## src/rtl/intt16_pointwise_loader_if.sv

```systemverilog
// Handshake and frame bus between the coefficient source,
// the pointwise loader and the downstream 16-point INTT.
interface intt16_pointwise_loader_if #(
    parameter int DATA_WIDTH = 16
);
    logic                  in_valid;
    logic                  in_ready;
    logic [DATA_WIDTH-1:0] in_a;
    logic [DATA_WIDTH-1:0] in_b;
    logic                  flush;
    logic                  frame_valid;
    logic                  frame_ack;
    logic [DATA_WIDTH-1:0] out0, out1, out2, out3;
    logic [DATA_WIDTH-1:0] out4, out5, out6, out7;
    logic [DATA_WIDTH-1:0] out8, out9, out10, out11;
    logic [DATA_WIDTH-1:0] out12, out13, out14, out15;
    logic [3:0]            fill_idx;
    logic [7:0]            frame_count;

    modport master (
        output in_valid, in_a, in_b, flush, frame_ack,
        input  in_ready, frame_valid, fill_idx, frame_count,
        input  out0, out1, out2, out3, out4, out5, out6, out7,
        input  out8, out9, out10, out11, out12, out13, out14, out15
    );

    modport slave (
        input  in_valid, in_a, in_b, flush, frame_ack,
        output in_ready, frame_valid, fill_idx, frame_count,
        output out0, out1, out2, out3, out4, out5, out6, out7,
        output out8, out9, out10, out11, out12, out13, out14, out15
    );
endinterface

```

## src/rtl/intt16_pointwise_loader.sv

```systemverilog
// Pointwise (a*b) mod MODULUS loader that assembles
// 16-coefficient frames for the inverse NTT.
module intt16_pointwise_loader #(
    parameter int DATA_WIDTH = 16,
    parameter int MODULUS    = 17,
    parameter int N          = 16
) (
    input  logic                          clk,
    input  logic                          rst,
    intt16_pointwise_loader_if.slave      bus
);
    localparam int PW = 2 * DATA_WIDTH;
    localparam logic [PW-1:0] MOD_W = PW'(MODULUS);

    typedef enum logic {FILL, FULL} state_t;

    state_t                state_q, state_d;
    logic [3:0]            idx_q, idx_d;
    logic [7:0]            cnt_q, cnt_d;
    logic                  wr_en;
    logic [PW-1:0]         prod;
    logic [DATA_WIDTH-1:0] product;
    logic [DATA_WIDTH-1:0] slot_q [N];

    // Full-width product; the remainder always fits in DATA_WIDTH
    assign prod    = {{DATA_WIDTH{1'b0}}, bus.in_a}
                   * {{DATA_WIDTH{1'b0}}, bus.in_b};
    assign product = DATA_WIDTH'(prod % MOD_W);

    always_comb begin
        state_d = state_q;
        idx_d   = idx_q;
        cnt_d   = cnt_q;
        wr_en   = 1'b0;
        if (bus.flush) begin
            state_d = FILL;
            idx_d   = 4'd0;
        end else begin
            unique case (state_q)
                FILL: begin
                    if (bus.in_valid) begin
                        wr_en = 1'b1;
                        idx_d = idx_q + 4'd1;
                        if (idx_q == 4'd15) state_d = FULL;
                    end
                end
                FULL: begin
                    if (bus.frame_ack) begin
                        state_d = FILL;
                        idx_d   = 4'd0;
                        cnt_d   = cnt_q + 8'd1;
                    end
                end
            endcase
        end
    end

    always_ff @(posedge clk or posedge rst) begin
        if (rst) begin
            state_q <= FILL;
            idx_q   <= 4'd0;
            cnt_q   <= 8'd0;
        end else begin
            state_q <= state_d;
            idx_q   <= idx_d;
            cnt_q   <= cnt_d;
        end
    end

    always_ff @(posedge clk or posedge rst) begin
        if (rst) begin
            for (int k = 0; k < N; k++) slot_q[k] <= '0;
        end else if (wr_en) begin
            slot_q[idx_q] <= product;
        end
    end

    assign bus.in_ready    = (state_q == FILL);
    assign bus.frame_valid = (state_q == FULL);
    assign bus.fill_idx    = idx_q;
    assign bus.frame_count = cnt_q;

    assign bus.out0  = slot_q[0];
    assign bus.out1  = slot_q[1];
    assign bus.out2  = slot_q[2];
    assign bus.out3  = slot_q[3];
    assign bus.out4  = slot_q[4];
    assign bus.out5  = slot_q[5];
    assign bus.out6  = slot_q[6];
    assign bus.out7  = slot_q[7];
    assign bus.out8  = slot_q[8];
    assign bus.out9  = slot_q[9];
    assign bus.out10 = slot_q[10];
    assign bus.out11 = slot_q[11];
    assign bus.out12 = slot_q[12];
    assign bus.out13 = slot_q[13];
    assign bus.out14 = slot_q[14];
    assign bus.out15 = slot_q[15];
endmodule

```

## src/flat_wrapper.sv

```systemverilog
// flat-port wrapper written by rule: the top's interface ports become plain ports
module intt16_pointwise_loader_flat 
#(
    parameter int DATA_WIDTH = 16,
    parameter int MODULUS    = 17,
    parameter int N          = 16
)
  (clk, rst, bus_in_valid, bus_in_a, bus_in_b, bus_flush, bus_frame_ack, bus_in_ready, bus_frame_valid, bus_fill_idx, bus_frame_count, bus_out0, bus_out1, bus_out2, bus_out3, bus_out4, bus_out5, bus_out6, bus_out7, bus_out8, bus_out9, bus_out10, bus_out11, bus_out12, bus_out13, bus_out14, bus_out15);
  intt16_pointwise_loader_if #(.DATA_WIDTH(DATA_WIDTH)) bus_i ();
  input  logic clk;
  input  logic rst;
  input wire logic [$bits(bus_i.in_valid)-1:0] bus_in_valid;
  input wire logic [$bits(bus_i.in_a)-1:0] bus_in_a;
  input wire logic [$bits(bus_i.in_b)-1:0] bus_in_b;
  input wire logic [$bits(bus_i.flush)-1:0] bus_flush;
  input wire logic [$bits(bus_i.frame_ack)-1:0] bus_frame_ack;
  output wire logic [$bits(bus_i.in_ready)-1:0] bus_in_ready;
  output wire logic [$bits(bus_i.frame_valid)-1:0] bus_frame_valid;
  output wire logic [$bits(bus_i.fill_idx)-1:0] bus_fill_idx;
  output wire logic [$bits(bus_i.frame_count)-1:0] bus_frame_count;
  output wire logic [$bits(bus_i.out0)-1:0] bus_out0;
  output wire logic [$bits(bus_i.out1)-1:0] bus_out1;
  output wire logic [$bits(bus_i.out2)-1:0] bus_out2;
  output wire logic [$bits(bus_i.out3)-1:0] bus_out3;
  output wire logic [$bits(bus_i.out4)-1:0] bus_out4;
  output wire logic [$bits(bus_i.out5)-1:0] bus_out5;
  output wire logic [$bits(bus_i.out6)-1:0] bus_out6;
  output wire logic [$bits(bus_i.out7)-1:0] bus_out7;
  output wire logic [$bits(bus_i.out8)-1:0] bus_out8;
  output wire logic [$bits(bus_i.out9)-1:0] bus_out9;
  output wire logic [$bits(bus_i.out10)-1:0] bus_out10;
  output wire logic [$bits(bus_i.out11)-1:0] bus_out11;
  output wire logic [$bits(bus_i.out12)-1:0] bus_out12;
  output wire logic [$bits(bus_i.out13)-1:0] bus_out13;
  output wire logic [$bits(bus_i.out14)-1:0] bus_out14;
  output wire logic [$bits(bus_i.out15)-1:0] bus_out15;
  assign bus_i.in_valid = bus_in_valid;
  assign bus_i.in_a = bus_in_a;
  assign bus_i.in_b = bus_in_b;
  assign bus_i.flush = bus_flush;
  assign bus_i.frame_ack = bus_frame_ack;
  assign bus_in_ready = bus_i.in_ready;
  assign bus_frame_valid = bus_i.frame_valid;
  assign bus_fill_idx = bus_i.fill_idx;
  assign bus_frame_count = bus_i.frame_count;
  assign bus_out0 = bus_i.out0;
  assign bus_out1 = bus_i.out1;
  assign bus_out2 = bus_i.out2;
  assign bus_out3 = bus_i.out3;
  assign bus_out4 = bus_i.out4;
  assign bus_out5 = bus_i.out5;
  assign bus_out6 = bus_i.out6;
  assign bus_out7 = bus_i.out7;
  assign bus_out8 = bus_i.out8;
  assign bus_out9 = bus_i.out9;
  assign bus_out10 = bus_i.out10;
  assign bus_out11 = bus_i.out11;
  assign bus_out12 = bus_i.out12;
  assign bus_out13 = bus_i.out13;
  assign bus_out14 = bus_i.out14;
  assign bus_out15 = bus_i.out15;
  intt16_pointwise_loader #(.DATA_WIDTH(DATA_WIDTH), .MODULUS(MODULUS), .N(N)) u_core (.clk(clk), .rst(rst), .bus(bus_i));
endmodule
```

## config.mk

```make
export PLATFORM = ihp-sg13g2
export DESIGN_NAME = intt16_pointwise_loader_flat
export DESIGN_NICKNAME = d
export VERILOG_FILES = /design/src/rtl/intt16_pointwise_loader_if.sv /design/src/rtl/intt16_pointwise_loader.sv /design/src/flat_wrapper.sv
export SDC_FILE = /design/constraint.sdc
export NUM_CORES = 1
export LEC_CHECK = 0
export BUFFER_PORTS_ARGS = -buffer_cell sg13g2_buf_2
export CAP_MARGIN = 25
export CORE_ASPECT_RATIO = 0.9
export CORE_UTILIZATION = 65
export CTS_CLUSTER_DIAMETER = 30
export DETAILED_ROUTE_END_ITERATION = 8
export PLACE_DENSITY = 0.88
export RECOVER_POWER = 50
export SETUP_SLACK_MARGIN = 0.5
export SKIP_LAST_GASP = 1
export SLEW_MARGIN = 10
export SYNTH_ARGS = -nofsm -noshare
export SYNTH_HDL_FRONTEND = slang
export SYNTH_SLANG_ARGS = --single-unit
```

## constraint.sdc

```tcl
create_clock -name clk -period 33.7 [get_ports clk]
set_clock_uncertainty 0.2 [all_clocks]
set_input_delay 0 -clock clk [delete_from_list [all_inputs] [get_ports clk]]
set_output_delay 0 -clock clk [all_outputs]
set_load 0.01 [all_outputs]
```

-- After elaboration in Yosys (flattened, before gate mapping)
Index checks and enable logic that the tools add are counted.
- memories kept: 0
- memory bits (read-only): 0
- output and inout bits: 270
- register bits after elaboration: 269
- input port bits: 37
- memory bits (writable): 0
- bits in latches: 0
- reductions and logical operators: 3
- muxes and demuxes: 15
- add/sub/neg operators: 2
- bitwise gates (word level): 3
- multipliers: 1
- $lt $le $gt $ge: 2
- divide/modulo/power cells: 1
- shift-type cells: 0
- eq/ne operators: 3
- operators with widths (cell ; number):
    256-bit bitwise mux ; 1
    16-bit demux with 4-bit select ; 1
    32-bit by 5-bit remainder unit with 32-bit output (second input constant) ; 1
    16-bit by 16-bit multiplier with 32-bit output ; 1
    16-bit two-way mux ; 1
    4-bit two-way mux ; 3
    8-bit by 1-bit adder with 8-bit output (second input constant) ; 1
    4-bit case mux with 2 select lines ; 1
    1-bit two-way mux ; 7
    3-bit != test (second input constant) ; 2
    5-bit greater-or-equal comparator (second input constant) ; 1
    5-bit by 1-bit less-than comparator with 1-bit output (second input constant) ; 1
    4-bit NOT with 5-bit output ; 1
    4-bit by 1-bit adder with 4-bit output (second input constant) ; 1
    4-bit == test (second input constant) ; 1
    3-bit AND reduction ; 1
    1-bit NOT ; 2
    1-bit case mux with 2 select lines ; 1
    2-bit AND reduction ; 1
    1-bit logical AND ; 1

-- Logic depth before layout (Yosys ltp)
- depth after elaboration: 6
- depth in mapped cells: 134
- gate-level depth less buffers: 81

-- Least setup slack after synthesis
Ideal clock, no wire load.
- kind: input-to-reg
- from: input bus_in_a[3]
- to: register u_core.slot_q (netlist bit u_core.bus.out12[4])
- stages: 125
- path slack: 20.108 ns
- data required time: 33.383 ns
- arrival time: 13.275 ns
- setup time: 0.117 ns
- path buffers: 44
- cell sequence: buf_4 > buf_8 > buf_16 > nand2_1 > o21ai_1 > xor2_1 > xnor2_1 > xnor2_1 > xnor2_1 > a221oi_1 > buf_1 > and3_1 > buf_2 > nor4_1 > nor4_2 > xor2_1 > a221oi_1 > a221oi_1 > [... 89 more ...] > a21o_1 > buf_4 > a22oi_1 > buf_8 > or3_1 > buf_1 > nand3_1 > buf_2 > a21oi_1 > o21ai_1 > buf_2 > a21oi_2 > mux2_1 > o21ai_1 > buf_8 > buf_16 > nand3_1 > and2_1
- longest elaborated chain between the ends: 3
- RTL lines (item ; line ; RTL):
    start, declared ; flat_wrapper.sv:13 ; input wire logic [$bits(bus_i.in_a)-1:0] bus_in_a;
    16-bit by 16-bit multiplier with 32-bit output ; intt16_pointwise_loader.sv:27 ; * {{DATA_WIDTH{1'b0}}, bus.in_b};
    32-bit by 5-bit remainder unit with 32-bit output ; intt16_pointwise_loader.sv:28 ; assign product = DATA_WIDTH'(prod % MOD_W);
    256-bit bitwise mux ; intt16_pointwise_loader.sv:74 ; slot_q[idx_q] <= product;
    end signal, assigned by index ; intt16_pointwise_loader.sv:74 ;
    end, declared ; intt16_pointwise_loader.sv:23 ; logic [DATA_WIDTH-1:0] slot_q [N];
No other way between the ends.
A chain may end at the register's enable or synchronous reset.

-- Final worst setup path
- from: input bus_in_b[7]
- to: register u_core.slot_q (netlist bit u_core.bus.out15[1])
- longest elaborated chain between the ends: 3
- RTL lines (item ; line ; RTL):
    start, declared ; flat_wrapper.sv:14 ; input wire logic [$bits(bus_i.in_b)-1:0] bus_in_b;
    16-bit by 16-bit multiplier with 32-bit output ; intt16_pointwise_loader.sv:27 ;
    32-bit by 5-bit remainder unit with 32-bit output ; intt16_pointwise_loader.sv:28 ;
    256-bit bitwise mux ; intt16_pointwise_loader.sv:74 ;
No other way between the ends.

==> flow_metrics.tcl <==
set metrics [dict create \
    status "complete, but fails checks" \
    failed_checks "fanout limit" \
    grt_overflow_total 0 \
    clockBufferDepth 2 \
    slew-limit-headroom 0.748 \
    synth_cell_types 45 \
    clk_latency_ns 0.22 \
    setup_ws_ns 15.79 \
    fin_nets 3895 \
    gp_congestion 0.599 \
    num_vias 26200 \
    top_usage_layer "Metal2" \
    synth_seq_cells 93 \
    yosysWarnings 1 \
    dp_hpwl_um 77100 \
    avgSynthCellArea_um2 11.4 \
    start_util 0.659 \
    path_max_fanout 8 \
    critical_path.top_delay_family "compound AO/OA/AOI/OAI gates" \
    pre_cts_ws_ns 16.19 \
    detail_route.vias_per_cell 6.80 \
    hold_viol_final 0 \
    cts_root_buf "buf_16" \
    cts_resized 0 \
    diodes 0 \
    areaGrowthSynthToFinish_pct -6.92 \
    worstPathArrival_ns 17.80 \
    wire_per_inst_um 24.6 \
    dieArea_um2 90800 \
    worst_setup_path_end_kind "flip-flop" \
    grt.total_usage 0.131 \
    yosysSeqAreaShare 0.0988 \
    grt_max_degree 17 \
    final_common_cell "nand2_1" \
    synth_cells 4042 \
    critPathMostFrequentCell "o21ai_1" \
    num_rows 66 \
    drive_above_1_share 0.0386 \
    layout_common_cells "nand2_1, o21ai_1, xnor2_1, buf_1, nor2_1" \
    tns_ns 0 \
    holdCritPathClass "flip-flop to flip-flop" \
    worstPathRequired_ns 33.59 \
    slowest_stage "a221oi_1" \
    cpPeakStageDelay_ns 0.42 \
    slew_violations 0 \
    grt_pass1_vias 24400 \
    cts_sinks 93 \
    synth_area_um2 46100 \
    io-pin-count 307 \
    period_minus_slack_ns 17.91 \
    setup_viol_count_final 0 \
    die_w_um 316 \
    dp.cells 3833 \
    use_metal4 0.00576 \
    totalWireLength_um 95000 \
    grt_use_metal2 0.324 \
    max_freq_mhz 55.8 \
    cts_setup_buffers 0 \
    port_buffers 130 \
    tap_cells 0 \
    dr.pass1.iters 8 \
    tightest_slew_ns 0.633 \
    drc 0 \
    finalNonFillerCells 3859 \
    cts_buffers 17 \
    die_h_um 288 \
    fanout_violations 1 \
    clkTransAtPathRegs_ns 0.02 \
    cts_max_level 4 \
    core_area_um2 69900 \
    rsz0062_at_grt "no" \
    antenna_left 0 \
    path_buf_inv 10 \
    max_cap_violations 0 \
    cp-start-kind "primary input" \
    antenna_found_initial 0 \
    grt_use_metal3 0.204 \
    drt_iter0_markers 2106 \
    min_period_over_period 0.531 \
    grt_pass1_wl_um 149000 \
    path_class "primary input to flip-flop" \
    cts_tree "done" \
]
-- layout make-up --
cell class,count,area [um2]
Fill cell,3902,27000
Clock buffer,17,771
Multi-Input combinational cell,3150,33300
Timing Repair Buffer,316,2410
Sequential cell,93,4560
Inverter,104,575
Tie cell,176,1280
Clock inverter,3,16.3
-- metal layers --
| layer | wire, um | vias to the layer above |
|---|---|---|
| Metal4 | 7700 | 9 |
| Metal3 | 41400 | 1317 |
| Metal2 | 45800 | 12000 |
| Metal5 | 86 | - |
| Metal1 | - | 12900 |
-- logic make-up (layout without fill, tap and decap cells) --
| logic type | Yosys count | after routing | share of synthesized area |
|---|---|---|---|
| other | 1 | 176 | 0.000157 |
| buffers and inverters | 798 | 440 | 0.179 |
| AOI/OAI and AO/OA | 880 | 880 | 0.199 |
| xor gates and xnor gates | 463 | 463 | 0.146 |
| DFF | 93 | 93 | 0.0988 |
| muxes | 122 | 122 | 0.0485 |
| and+or+nand+nor | 1685 | 1685 | 0.329 |
-- stage by stage --
| step | instance area (um2) | hold WS, ns | util |
|---|---|---|---|
| 6_report | 42900 | 0.0914 | 0.614 |
| 5_1_grt | 42900 | 0.110 | 0.614 |
| 4_1_cts | 43100 | 0.0952 | 0.616 |
| 3_5_place_dp | 42200 | -0.0198 | 0.603 |
| 3_3_place_gp | 42200 | -0.0207 | 0.603 |
| 2_1_floorplan | 47400 | -0.0650 | - |
-- Yosys cell counts (all sizes together) --
cell type	count	area, um2
a21o	131	1670
a21oi	242	2330
a221oi	74	1070
a22oi	101	1100
and2	131	1190
and3	49	622
and4	27	392
buf	694	7660
dfrbpq	93	4560
inv	104	575
mux2	121	2200
mux4	1	38.1
nand2	520	3870
nand2b	87	800
nand3	130	1180
nand3b	37	470
nand4	95	1030
nor2	253	1870
nor2b	48	439
nor3	99	978
nor4	54	719
o21ai	332	3010
or2	109	989
or3	29	368
or4	17	247
tielo	1	7.26
xnor2	324	4700
xor2	139	2020
-- state kept, by name, indices dropped and copies added (netlist names), 4 cells and up --
register	count
u_core.bus.out13	5
u_core.bus.out3	5
u_core.bus.out2	5
u_core.bus.fill_idx	4
u_core.bus.out5	5
u_core.bus.out12	5
u_core.bus.out14	5
u_core.bus.out10	5
u_core.bus.out11	5
u_core.bus.frame_count	8
u_core.bus.out6	5
u_core.bus.out4	5
u_core.bus.out1	5
u_core.bus.out9	5
u_core.bus.out15	5
u_core.bus.out7	5
u_core.bus.out8	5
u_core.bus.out0	5
-- timing repair --
action | in CTS | in global routing
setup endpoints to repair | 0 | 0
hold buffers | 6 | 0
endpoints found under the hold margin | 9 | 0
-- worst register-to-register path, stage delays in order (launching register included) --
cell      delay [ns]
dfrbpq_1        0.19
buf_1           0.14
nor2_1          0.16
nand3_1         0.21
nor3_1          0.51
mux2_1          0.27
-- worst paths after layout --
| kind | slack, ns | to | cells past startpoint | start |
|---|---|---|---|---|
| setup reg to reg | 31.90 | u_core.bus.out8[0]$_DFFE_PP0P_ | 5 | u_core.bus.frame_valid$_DFF_PP0_ |
| setup / recovery | 15.79 | u_core.bus.out15[1]$_DFFE_PP0P_ | 90 | bus_in_b[7] |
| hold reg to reg | 0.09 | u_core.bus.frame_count[0]$_DFFE_PP0P_ | 1 | u_core.bus.frame_count[0]$_DFFE_PP0P_ |
| max in group asynchronous | 31.57 | u_core.bus.frame_count[6]$_DFFE_PP0P_ | 9 | rst |
| min in group asynchronous | 0.28 | u_core.bus.out1[0]$_DFFE_PP0P_ | 3 | rst |
| hold / removal | 0.09 | u_core.bus.frame_count[0]$_DFFE_PP0P_ | 1 | u_core.bus.frame_count[0]$_DFFE_PP0P_ |
Power is not shown: default switching activity piles up to over one toggle a cycle in this logic, so the estimate is an artifact.
